$ cat config.mk
export PLATFORM = ihp-sg13g2
export DESIGN_NAME = jtpang_vtiming
export DESIGN_NICKNAME = d
export VERILOG_FILES = /design/src/rtl/jtpang_vtiming_pkg.sv /design/src/rtl/jtpang_vtiming_cen.sv /design/src/rtl/jtpang_vtiming.sv
export SDC_FILE = /design/constraint.sdc
export NUM_CORES = 1
export LEC_CHECK = 0
export BUFFER_PORTS_ARGS = -buffer_cell sg13g2_buf_2
export CAP_MARGIN = 20
export CELL_PAD_IN_SITES_DETAIL_PLACEMENT = 1
export CELL_PAD_IN_SITES_GLOBAL_PLACEMENT = 1
export CORE_MARGIN = 17
export CORE_UTILIZATION = 45
export CTS_BUF_LIST = sg13g2_buf_4 sg13g2_buf_8
export CTS_CLUSTER_SIZE = 4
export DETAILED_ROUTE_END_ITERATION = 8
export PLACE_DENSITY = 0.94
export SETUP_SLACK_MARGIN = 0.02
export SLEW_MARGIN = 20
export SYNTH_ARGS = -nofsm -noshare
export SYNTH_HDL_FRONTEND = slang
export SYNTH_SLANG_ARGS = --single-unit
$ cat constraint.sdc
create_clock -name clk -period 1.8 [get_ports clk]
set_clock_uncertainty 0.15 [all_clocks]
set_input_delay 0.09 -clock clk [delete_from_list [all_inputs] [get_ports clk]]
set_output_delay 0.09 -clock clk [all_outputs]
set_load 0.1 [all_outputs]
$ cat src/rtl/jtpang_vtiming_pkg.sv
// Default timing profiles (Pang and a generic 256-line raster) and the irq_din field layout.
// Positions are 9-bit counts; anything above 511 does not fit the counters.
package jtpang_vtiming_pkg;

    // Pang profile
    localparam int PANG_HCNT_END = 511;
    localparam int PANG_HB_START = 457;
    localparam int PANG_HB_END   = 74;
    localparam int PANG_HS_START = 495;
    localparam int PANG_HS_LEN   = 32;
    localparam int PANG_VCNT_END = 271;
    localparam int PANG_VB_START = 247;
    localparam int PANG_VB_END   = 7;
    localparam int PANG_VS_START = 263;
    localparam int PANG_VS_LEN   = 3;

    // 256-line profile
    localparam int V256_VCNT_END = 255;
    localparam int V256_VB_START = 240;
    localparam int V256_VB_END   = 16;
    localparam int V256_VS_START = 244;
    localparam int V256_VS_LEN   = 3;

    // irq_din = {enable, line[8:0]}
    localparam int IRQ_EN_BIT   = 9;
    localparam int IRQ_LINE_MSB = 8;

    function automatic logic [8:0] wrap_pos(input int pos, input int last);
        return 9'(pos % (last + 1));
    endfunction

endpackage

$ cat src/rtl/jtpang_vtiming_cen.sv
// Fractional clock enable: pulses pxl2_cen at clk*CEN_N/CEN_M with at most one clk of jitter.
// tick is the combinational wrap flag, i.e. pxl2_cen one clk early.
module jtpang_vtiming_cen #(
    parameter int CEN_N = 1,
    parameter int CEN_M = 3,
    parameter int CW    = 4
) (
    input  logic clk,
    input  logic rst,
    output logic tick,
    output logic pxl2_cen
);

    logic [CW-1:0] acc;
    logic [CW:0]   sum;

    assign sum  = {1'b0, acc} + (CW+1)'(CEN_N);
    assign tick = (sum >= (CW+1)'(CEN_M));

    always_ff @(posedge clk) begin
        if (rst) begin
            acc      <= '0;
            pxl2_cen <= 1'b0;
        end else begin
            pxl2_cen <= tick;
            acc      <= tick ? CW'(sum - (CW+1)'(CEN_M)) : sum[CW-1:0];
        end
    end

endmodule

$ cat src/rtl/jtpang_vtiming.sv
// Video timing generator (H/V counters, blanking/sync strobes) with IRQN raster line interrupts.
// Strobes are refreshed the clk after each pixel step, so they always describe the current h/v.
module jtpang_vtiming
    import jtpang_vtiming_pkg::*;
#(
    parameter int CEN_N    = 1,
    parameter int CEN_M    = 3,
    parameter int CW       = 4,
    parameter int HCNT_END = PANG_HCNT_END,
    parameter int HB_START = PANG_HB_START,
    parameter int HB_END   = PANG_HB_END,
    parameter int HS_START = PANG_HS_START,
    parameter int HS_LEN   = PANG_HS_LEN,
    parameter int VCNT_END = PANG_VCNT_END,
    parameter int VB_START = PANG_VB_START,
    parameter int VB_END   = PANG_VB_END,
    parameter int VS_START = PANG_VS_START,
    parameter int VS_LEN   = PANG_VS_LEN,
    parameter int IRQN     = 2,
    parameter int IRQ_H    = 0,
    parameter int VCMP_RST = 248
) (
    input  logic            clk,
    input  logic            rst,
    input  logic            flip,
    output logic            pxl2_cen,
    output logic            pxl_cen,
    output logic [8:0]      h,
    output logic [8:0]      v,
    output logic [8:0]      hf,
    output logic [7:0]      vf,
    output logic            LHBL,
    output logic            LVBL,
    output logic            HS,
    output logic            VS,
    output logic            Hinit,
    output logic            Vinit,
    input  logic            irq_we,
    input  logic [3:0]      irq_sel,
    input  logic [9:0]      irq_din,
    input  logic [IRQN-1:0] irq_ack,
    output logic [IRQN-1:0] irq_pend,
    output logic            int_n
);

    localparam logic [8:0] H_END   = 9'(HCNT_END);
    localparam logic [8:0] V_END   = 9'(VCNT_END);
    localparam logic [8:0] HB_S    = 9'(HB_START);
    localparam logic [8:0] HB_E    = 9'(HB_END);
    localparam logic [8:0] VB_S    = 9'(VB_START);
    localparam logic [8:0] VB_E    = 9'(VB_END);
    localparam logic [8:0] HS_S    = 9'(HS_START);
    localparam logic [8:0] HS_STOP = wrap_pos(HS_START + HS_LEN, HCNT_END);
    localparam logic [8:0] VS_S    = 9'(VS_START);
    localparam logic [8:0] VS_STOP = wrap_pos(VS_START + VS_LEN, VCNT_END);
    localparam logic [8:0] IRQ_HP  = 9'(IRQ_H);
    localparam logic [8:0] CMP_RST = 9'(VCMP_RST);

    logic            tick;
    logic            phase;
    logic            upd;
    logic [8:0]      cmp [IRQN];
    logic [IRQN-1:0] en;
    logic [IRQN-1:0] pend;
    logic [IRQN-1:0] hit;

    jtpang_vtiming_cen #(
        .CEN_N (CEN_N),
        .CEN_M (CEN_M),
        .CW    (CW)
    ) u_cen (
        .clk      (clk),
        .rst      (rst),
        .tick     (tick),
        .pxl2_cen (pxl2_cen)
    );

    assign hf       = h ^ {9{flip}};
    assign vf       = v[7:0] ^ {8{flip}};
    assign irq_pend = pend;

    // pxl_cen rides on every second pxl2_cen; upd is the clk after the count step
    always_ff @(posedge clk) begin
        if (rst) begin
            phase   <= 1'b0;
            pxl_cen <= 1'b0;
            upd     <= 1'b0;
            h       <= '0;
            v       <= '0;
            LHBL    <= 1'b0;
            LVBL    <= 1'b0;
            HS      <= 1'b0;
            VS      <= 1'b0;
            Hinit   <= 1'b0;
            Vinit   <= 1'b0;
        end else begin
            phase   <= phase ^ tick;
            pxl_cen <= tick & phase;
            upd     <= pxl_cen;
            Hinit   <= upd && (h == '0);
            Vinit   <= upd && (h == '0) && (v == '0);
            if (pxl_cen) begin
                if (h == H_END) begin
                    h <= '0;
                    v <= (v == V_END) ? '0 : v + 9'd1;
                end else begin
                    h <= h + 9'd1;
                end
            end
            if (upd) begin
                if (h == HB_S)      LHBL <= 1'b0;
                else if (h == HB_E) LHBL <= 1'b1;
                if (h == HB_S) begin
                    if (v == VB_S)      LVBL <= 1'b0;
                    else if (v == VB_E) LVBL <= 1'b1;
                end
                if (h == HS_S)         HS <= 1'b1;
                else if (h == HS_STOP) HS <= 1'b0;
                if (h == HS_S) begin
                    if (v == VS_S)         VS <= 1'b1;
                    else if (v == VS_STOP) VS <= 1'b0;
                end
            end
        end
    end

    // Line match uses the registered compare, so a same-clk write takes effect afterwards
    always_comb begin
        hit = '0;
        for (int k = 0; k < IRQN; k++) begin
            if (pxl_cen && (h == IRQ_HP) && (v == cmp[k])) hit[k] = 1'b1;
        end
    end

    always_ff @(posedge clk) begin
        if (rst) begin
            for (int k = 0; k < IRQN; k++) cmp[k] <= CMP_RST;
            en    <= '0;
            pend  <= '0;
            int_n <= 1'b1;
        end else begin
            for (int k = 0; k < IRQN; k++) begin
                if (irq_we && (irq_sel == 4'(k))) begin
                    en[k]  <= irq_din[IRQ_EN_BIT];
                    cmp[k] <= irq_din[IRQ_LINE_MSB:0];
                end
            end
            pend  <= hit | (pend & ~irq_ack);
            int_n <= ~|(pend & en);
        end
    end

endmodule

Word-level counts from Yosys, hierarchy flattened
Memory sizes are Yosys's and may differ from the RTL's.
Cells that the tools add are included.
- multiplexer cells: 23
- magnitude comparators: 1
- add/sub/neg operators: 4
- equal/unequal tests: 13
- reductions and logical operators: 21
- bitwise gates (word level): 10
- operators with widths (cell ; count):
    equality test 9 bit (second input constant) ; 6
    2-to-1 mux 9 bit ; 4
    adder 9 x 1 -> 9 bit (second input constant) ; 2
    equality test 9 bit ; 2
    zero test 9 bit ; 2
    2-to-1 mux 1 bit ; 18
    equality test 9 x 3 -> 1 bit (second input constant) ; 1
    equality test 9 x 4 -> 1 bit (second input constant) ; 1
    equality test 9 x 7 -> 1 bit (second input constant) ; 1
    equality test 9 x 8 -> 1 bit (second input constant) ; 1
    bitwise XOR 9 bit ; 1
    nonzero test 2 bit ; 4
    bitwise XOR 8 bit ; 1
    logical AND 1 bit ; 7
    AND reduction 2 bit ; 3
    AND reduction 3 bit ; 2
    adder 4 x 1 -> 5 bit (second input constant) ; 1
    >= comparator 5 x 2 -> 1 bit (second input constant) ; 1
    bitwise AND 2 bit ; 2
    equality test 4 x 1 -> 1 bit (second input constant) ; 1
    zero test 4 bit ; 1
    2-to-1 mux 4 bit ; 1
    subtractor 4 x 2 -> 4 bit (second input constant) ; 1
    NOT 2 bit ; 1
    other kinds (6) ; 7
- input bits: 20
- logic and storage cells: 90
- memories kept: 1
- bits in registers: 37
- output and inout port bits: 46
- memory bits (writable): 18
- memories (name ; depth ; bits a word ; read ports ; clocked after memory_dff ; wr ports ; RTL line ; source):
    cmp ; 2 ; 9 ; 2 ; 0 ; 2 ; jtpang_vtiming.sv:62 ; logic [8:0] cmp [IRQN];

Logic depth before layout (Yosys ltp)
Gate-level depths: netlist (run 1).
- depth in word-level cells: 6
- mapped depth: 6
- depth with buffers taken out: 4

Cells and area by module
A second synthesis (run 1) with hierarchy kept.
- cells, all modules: 311
- area, all modules: 5511.7 um2
- by module, submodules not included (module ; area each (um2) ; times used ; cells each):
    jtpang_vtiming ; 5145.2 ; 1 ; 292
    jtpang_vtiming_cen ; 366.5 ; 1 ; 19

Worst setup path after synthesis (run 1)
No wires, ideal clock.
- kind: flip-flop to flip-flop
- start point: register h[6]
- end point: register v[7]
- arrival: 1444 ps
- cell stages (with the launch flop): 6
- period minus slack after synthesis: 1721 ps
- path slack: 79 ps
- data required time: 1524 ps
- cell sequence: dfrbpq_1 -> nand4_1 -> or4_1 -> buf_4 -> or3_1 -> a21oi_1
- cells in the longest elaborated chain, start to end: 2
- ends and longest elaborated chain (element ; RTL line ; source):
    start: declaration ; jtpang_vtiming.sv:28 ; output logic [8:0] h,
    start signal: assignment ; jtpang_vtiming.sv:107 ; h <= h + 9'd1;
    equality test 9 bit ; jtpang_vtiming.sv:103 ; if (h == H_END) begin
    AND reduction 2 bit (no line) ; -- ;
    end signal: assignment ; jtpang_vtiming.sv:105 ; v <= (v == V_END) ? '0 : v + 9'd1;
    end: declaration ; jtpang_vtiming.sv:29 ; output logic [8:0] v,
No other way between the ends.
A chain may end at the register's enable or synchronous reset.

Final worst setup path (run 1)
- start point: register h[8]
- end point: register v[4]
Same word-level chain as after synthesis.

==> summary.txt, run 1 <==
Timing
  • Final min period: 1.60 ns
  • Final setup fails: 0
  • Period utilization: 0.886
  • Slew HR: 0.859
  • Worst slew pin tran: 0.354 ns
  • Max-fanout violation count: 0
  • Setup TNS: 0 ns
  • Maximum clock rate: 627 MHz
  • Final Hold Fails: 0
  • RSZ-0062 raised after global routing: false
  • Final Slew Violations: 0

Final layout
  • Syn-to-layout area delta: 21.9%
  • Register area: 0.00269 mm^2
  • Fill count: 800
  • Proportion of layout cells with a drive suffix above 1: 0.174
  • Nets: 470
  • N_diodes: 0
  • Multi-input gate area: 0.00224 mm^2

Routing
  • WL per Instance: 25.5 um
  • DRT Metal2 WL: 7000 um
  • Initial drt markers: 154
  • Via count: 2458
  • Final WL: 11400 um
  • Metal3 WL: 4300 um
  • DR vias/cell: 5.47
  • DR WL Metal4: 116 um
  • DRC Markers: 0
  • Pre-Repair DR Iteration Count: 4
  • Remaining antenna violation count: 0

Clocking
  • Postcts setup bufs: 0
  • Clock-pin slew on the worst setup and hold paths: 0.05 ns
  • H-Tree Depth: 3
  • Longest Clk Path Bufs: 2
  • Worst skew pair latency: 0.24 ns
  • Hold_buf cts: 13
  • CTS buffer count: 9
  • Root buf cell: buf_4
  • TritonCTS clock tree: built
  • CTS sink cnt: 55
  • Post-cts sizing count: 0

Power and ir drop
  • P_leak: 0.290 uW
  • VDD IR-drop max: 3.25 mV
  • PD cells: 348 mW/mm^2
  • Pwr Total: 2290 uW

Place
  • # port buffers: 65
  • Final Wtd Congestion: 0.468
  • DP HPWL: 8930 um

Yosys
  • Most frequent cells after synthesis: dfrbpq_1 (55), xor2_1 (34), nor2_1 (27), inv_1 (26), xnor2_1 (16)
  • Ys flop type: dfrbpq_1
  • Mapped cell area: 0.00540 mm^2
  • Area share of the largest cell type after synthesis: 0.499
  • Count leader, synth: dfrbpq_1
  • Synth Register Bits: 55
  • Synth warnings: 1
  • Syn Area/Cell: 17.8 um^2
  • Mapped Cells: 303
  • Unique masters post-synth: 31
  • Synth area leaders: dfrbpq_1 (50%), xor2_1 (9.1%), buf_8 (4.4%)
  • Seq/Total Area, Yosys: 0.499
  • Yosys top cell by area: dfrbpq_1

Die
  • Area of the core: 0.0115 mm^2
  • Die area: 0.0206 mm^2
  • Die Height: 144 um
  • Width of the die: 144 um
  • # rows: 28
  • Tap cells: 0
  • I/O pins: 66
  • Initial Util: 0.468

GRT
  • Largest net degree at the start of global routing: 9
  • First-pass GRT wire length: 17900 um
  • Initial antenna violation count: 0
  • GRT Util Overall: 0.0776
  • Vias in the first global route: 2628
  • GRT overflow: 0

Flow run
  • MaxCap Viol Count: 0

Min path
  • Hold Crit Start: rst
  • Hold Crit Depth: 3
  • Worst hold path class: in -> reg

Critical path
  • Critical Path End Type: flip-flop
  • Crit path kind: reg -> reg
  • Worst Path Arrival: 1.55 ns
  • CP max FO: 8
  • Cells on worst reg2reg path: 4
  • Worst setup path startpoint: h[8]
  • Critical Path Source Type: flip-flop
  • R2r startpoint: h[8]
  • Required @ worst endpoint: 1.76 ns

Run status
  • Status: completed
-- cell families after synthesis --
kind of cell | share of synthesized area
AOI/OAI and AO/OA | 0.0732
DFF | 0.499
muxes | 0.00336
xor gates and xnor gates | 0.134
buffers and inverters | 0.0847
other | 0.00134
and+or+nand+nor | 0.204
-- per-stage QoR --
stage | instances | hold WS [ns] | utilization | instance area (um^2) | setup WS, ns
floorplan | 357 | 0.0458 | - | 5790 | 0.0792
finish | 449 | 0.0353 | 0.571 | 6580 | 0.205
global route | 449 | 0.0144 | 0.571 | 6580 | 0.0843
CTS | 449 | 0.0300 | 0.571 | 6580 | 0.249
detailed placement | 426 | 0.130 | 0.540 | 6230 | 0.263
global placement | 426 | 0.122 | 0.540 | 6230 | 0.377
-- sequential cells by signal (all words and copies together), names as in the netlist --
name	flops
cmp	18
h	9
v	9
u_cen.acc	4
en	2
irq_pend	2
HS	1
Hinit	1
LHBL	1
LVBL	1
VS	1
Vinit	1
int_n	1
phase	1
pxl_cen	1
u_cen.pxl2_cen	1
upd	1
-- path summary, 6_finish.rpt --
check	slack, ns	to
worst max-delay path	0.20	v[4]
worst min-delay path	0.04	en[1]
worst max register to register	0.20	v[4]
worst min register to register	0.14	pxl_cen
-- layout by cell type, fill, tap and decap left out, types with 7 or more instances in the layout --
master	instances
a22oi_1	11
tiehi	55
xor2_1	34
dlygate4sd3_1	13
a21oi_1	9
nand3_1	7
o21ai_1	7
and2_1	11
a21o_1	8
nor4_1	13
xnor2_1	16
nand2_1	13
nor3_1	11
nand4_1	9
buf_4	9
nor2_1	27
inv_1	27
buf_1	23
buf_2	65
dfrbpq_1	55
-- report_power, final --
part | internal [uW] | switching [uW]
Clock | 186 | 265
Combinational | 59.7 | 139
Sequential | 1630 | 7.26
-- critical path, stage by stage, from the launching register on --
cell,delay [ns]
dfrbpq_1,0.29
nand4_1,0.37
nor4_1,0.36
nand3_1,0.17
a21oi_1,0.12
-- routing by layer --
metal | GRT usage | vias up | share of wire
Metal4 | 0 | 2 | 0.010
Metal1 | - | 1307 | -
Metal5 | 0 | - | 0.00061
Metal3 | 0.105 | 29 | 0.38
Metal2 | 0.219 | 1120 | 0.61
-- final cells by class --
class	instances	share of cell area
clock buffer	9	0.0199
clock inverter	1	0.000827
inverter	26	0.0215
multi-input combinational	202	0.341
sequential	55	0.409
tie	55	0.0607
timing repair buffer	101	0.147
Power figures use the tool's default switching activity.
==> run 2: changes to the inputs <==
Settings changed: CORE_UTILIZATION 45 to 46, CTS_BUF_LIST sg13g2_buf_4 sg13g2_buf_8 to sg13g2_buf_8, PLACE_DENSITY 0.94 to 0.95, SYNTH_HIERARCHICAL set to 1.
==> summary.txt, run 2 <==
Run status
  • Status: completed

Clocking
  • CTS buffer count: 9
  • Postcts setup bufs: 0
  • Root buf cell: buf_8
  • Longest Clk Path Bufs: 2
  • CTS sink cnt: 55
  • Post-cts sizing count: 0
  • H-Tree Depth: 3
  • Worst skew pair latency: 0.18 ns
  • TritonCTS clock tree: built
  • Clock-pin slew on the worst setup and hold paths: 0.03 ns
  • Hold_buf cts: 12

Yosys
  • Seq/Total Area, Yosys: 0.489
  • Synth warnings: 4
  • Yosys top cell by area: dfrbpq_1
  • Mapped cell area: 0.00551 mm^2
  • Syn Area/Cell: 17.7 um^2
  • Most frequent cells after synthesis: dfrbpq_1 (55), xor2_1 (39), nor2_1 (30), inv_1 (26)
  • Mux cell area share after synthesis: 0.00329
  • Largest family of logic cells by synthesized area: simple AND/OR/NAND/NOR gates
  • Unique masters post-synth: 34
  • Compound-Gate Fraction of Synth Area: 0.0723
  • XOR/XNOR Fraction of Synth Area: 0.132
  • Ys flop type: dfrbpq_1
  • Synth Register Bits: 55
  • Simple-Gate Fraction of Synth Area: 0.209
  • Count leader, synth: dfrbpq_1
  • Mapped Cells: 311
  • Area share of the largest cell type after synthesis: 0.489
  • Synth area leaders: dfrbpq_1 (49%), xor2_1 (10%), nor2_1 (4.0%)

Die
  • Die area: 0.0206 mm^2
  • # rows: 28
  • Area of the core: 0.0115 mm^2
  • Die Height: 143 um
  • Tap cells: 0
  • I/O pins: 66
  • Width of the die: 143 um
  • Initial Util: 0.478

Final layout
  • N_diodes: 0
  • Nets: 476
  • Most frequent cells in the layout: buf_2 (65), dfrbpq_1 (55), tiehi (55)
  • Final Cell Area: 0.00672 mm^2
  • Commonest non-fill, non-tap cell in the layout: buf_2
  • Top flop regs: cmp x18, h x9, v x9
  • Top reg by flops: cmp
  • Largest register FFs: 18
  • Proportion of layout cells with a drive suffix above 1: 0.178
  • Post-layout util: 0.582
  • Syn-to-layout area delta: 21.9%

GRT
  • Largest net degree at the start of global routing: 9
  • Metal4 global-route usage: 0.000227
  • GR Layer Usage Metal2: 0.227
  • Global-route Metal3 utilization: 0.118
  • GRT overflow: 0
  • GRT Util Overall: 0.0831
  • Busiest grt layer: Metal2
  • Initial antenna violation count: 0
  • Vias in the first global route: 2731
  • First-pass GRT wire length: 18900 um

Critical path
  • Critical Path End Type: flip-flop
  • Worst path max stage delay: 0.25 ns
  • Worst Path Arrival: 1.42 ns
  • Required @ worst endpoint: 1.70 ns
  • Worst-path cell chain: buf_1, or4_1, nor4_1, nand4_1, a21oi_1
  • Crit path kind: reg -> reg
  • Critical Path Source Type: flip-flop
  • CP max FO: 7
  • Critical Path Slowest Stage Cell: dfrbpq_1

Routing
  • Final WL: 12200 um
  • DRC Markers: 0
  • DRT Metal2 WL: 6820 um
  • Via count: 2565
  • Initial drt markers: 156
  • Remaining antenna violation count: 0
  • WL per Instance: 26.8 um
  • Pre-Repair DR Iteration Count: 4
  • DR WL Metal4: 248 um
  • DR vias/cell: 5.64
  • Metal3 WL: 5100 um

Timing
  • Final min period: 1.52 ns
  • Max-fanout violation count: 0
  • Setup TNS: 0 ns
  • Final Slew Violations: 0
  • Final setup fails: 0
  • Slew HR: 0.877
  • Worst slew pin tran: 0.308 ns
  • Maximum clock rate: 659 MHz
  • RSZ-0062 raised after global routing: false
  • Final Hold Fails: 0
  • Period utilization: 0.844

Power and ir drop
  • Clock Power Share: 0.269
  • PD cells: 376 mW/mm^2
  • VDD IR-drop max: 3.89 mV
  • Switching Power: 457 uW
  • Internal power: 2070 uW
  • Sw Ratio: 0.181
  • P_leak: 0.285 uW
  • Flop pwr share: 0.652
  • Combinational Power Share: 0.079

Flow run
  • MaxCap Viol Count: 0

Place
  • # port buffers: 65
  • DP HPWL: 8820 um
  • Area post-placement: 0.00630 mm^2
  • Final Wtd Congestion: 0.519

Min path
  • Worst hold path class: in -> reg
==> run 2: cell types whose count changed after synthesis, sizes merged, moves of 2 or more <==
| cell | before | now |
|---|---|---|
| a21oi | 9 | 12 |
| and2 | 11 | 9 |
| buf | 19 | 21 |
| nand2b | 2 | 4 |
| nand4 | 9 | 11 |
| nor2 | 27 | 30 |
| nor4 | 16 | 13 |
| or2 | 3 | 6 |
| xnor2 | 16 | 11 |
| xor2 | 34 | 39 |
==> run 2: path summary, 6_finish.rpt <==
check	startpoint	end	slack, ns	cells past startpoint
worst min register to register	phase	pxl_cen	0.14	2
worst min-delay path	irq_sel[0]	en[0]	0.05	4
worst max-delay path	h[0]	irq_pend[0]	0.28	5
worst max register to register	h[0]	irq_pend[0]	0.28	5
==> run 2: layer usage <==
| layer | vias up | part of all wire |
|---|---|---|
| Metal1 | 1327 | - |
| Metal2 | 1196 | 0.56 |
| Metal3 | 42 | 0.42 |
| Metal4 | 0 | 0.020 |
| Metal5 | - | 0 |
==> run 2: per-stage QoR <==
stage               cells  setup slack [ns]  hold slack (ns)  total power [uW]
floorplan             364             0.185         -0.00728              1790
global placement      433             0.310            0.119              1840
detailed placement    433             0.290            0.127              1840
CTS                   455             0.282           0.0266              2520
global route          455             0.184           0.0585              2600
finish                455             0.282           0.0519              2530
==> run 2: final cells by class <==
type                            count  area, um^2
Fill cell                         783        4820
Inverter                           26         142
Timing Repair Buffer              102         967
Tie cell                           55         399
Clock buffer                        9         212
Sequential cell                    55        2690
Multi-Input combinational cell    207        2300
Clock inverter                      1        5.44
==> run 2: power groups by stage <==
stage | Combinational, uW | Sequential [uW] | Clock [uW]
2_1_floorplan | 125 | 1670 | 0
3_3_place_gp | 175 | 1660 | 0
3_5_place_dp | 178 | 1660 | 0
4_1_cts | 195 | 1650 | 675
5_1_grt | 214 | 1650 | 735
6_report | 200 | 1650 | 679
==> run 2: logic make-up (layout without fill, tap and decap cells) <==
group                     Yosys count  in the layout
buffers and inverters              47            138
muxes                               1              1
and+or+nand+nor                   118            118
other                               2             55
DFF                                55             55
xor gates and xnor gates           50             50
AOI/OAI and AO/OA                  38             38
==> run 2: critical path, delay by kind of cell, from the launching register on <==
kind                   cells  cell delay, ns
AOI/OAI and AO/OA          1            0.13
buffers and inverters      1            0.16
DFF                        1            0.25
and+or+nand+nor            3            0.71
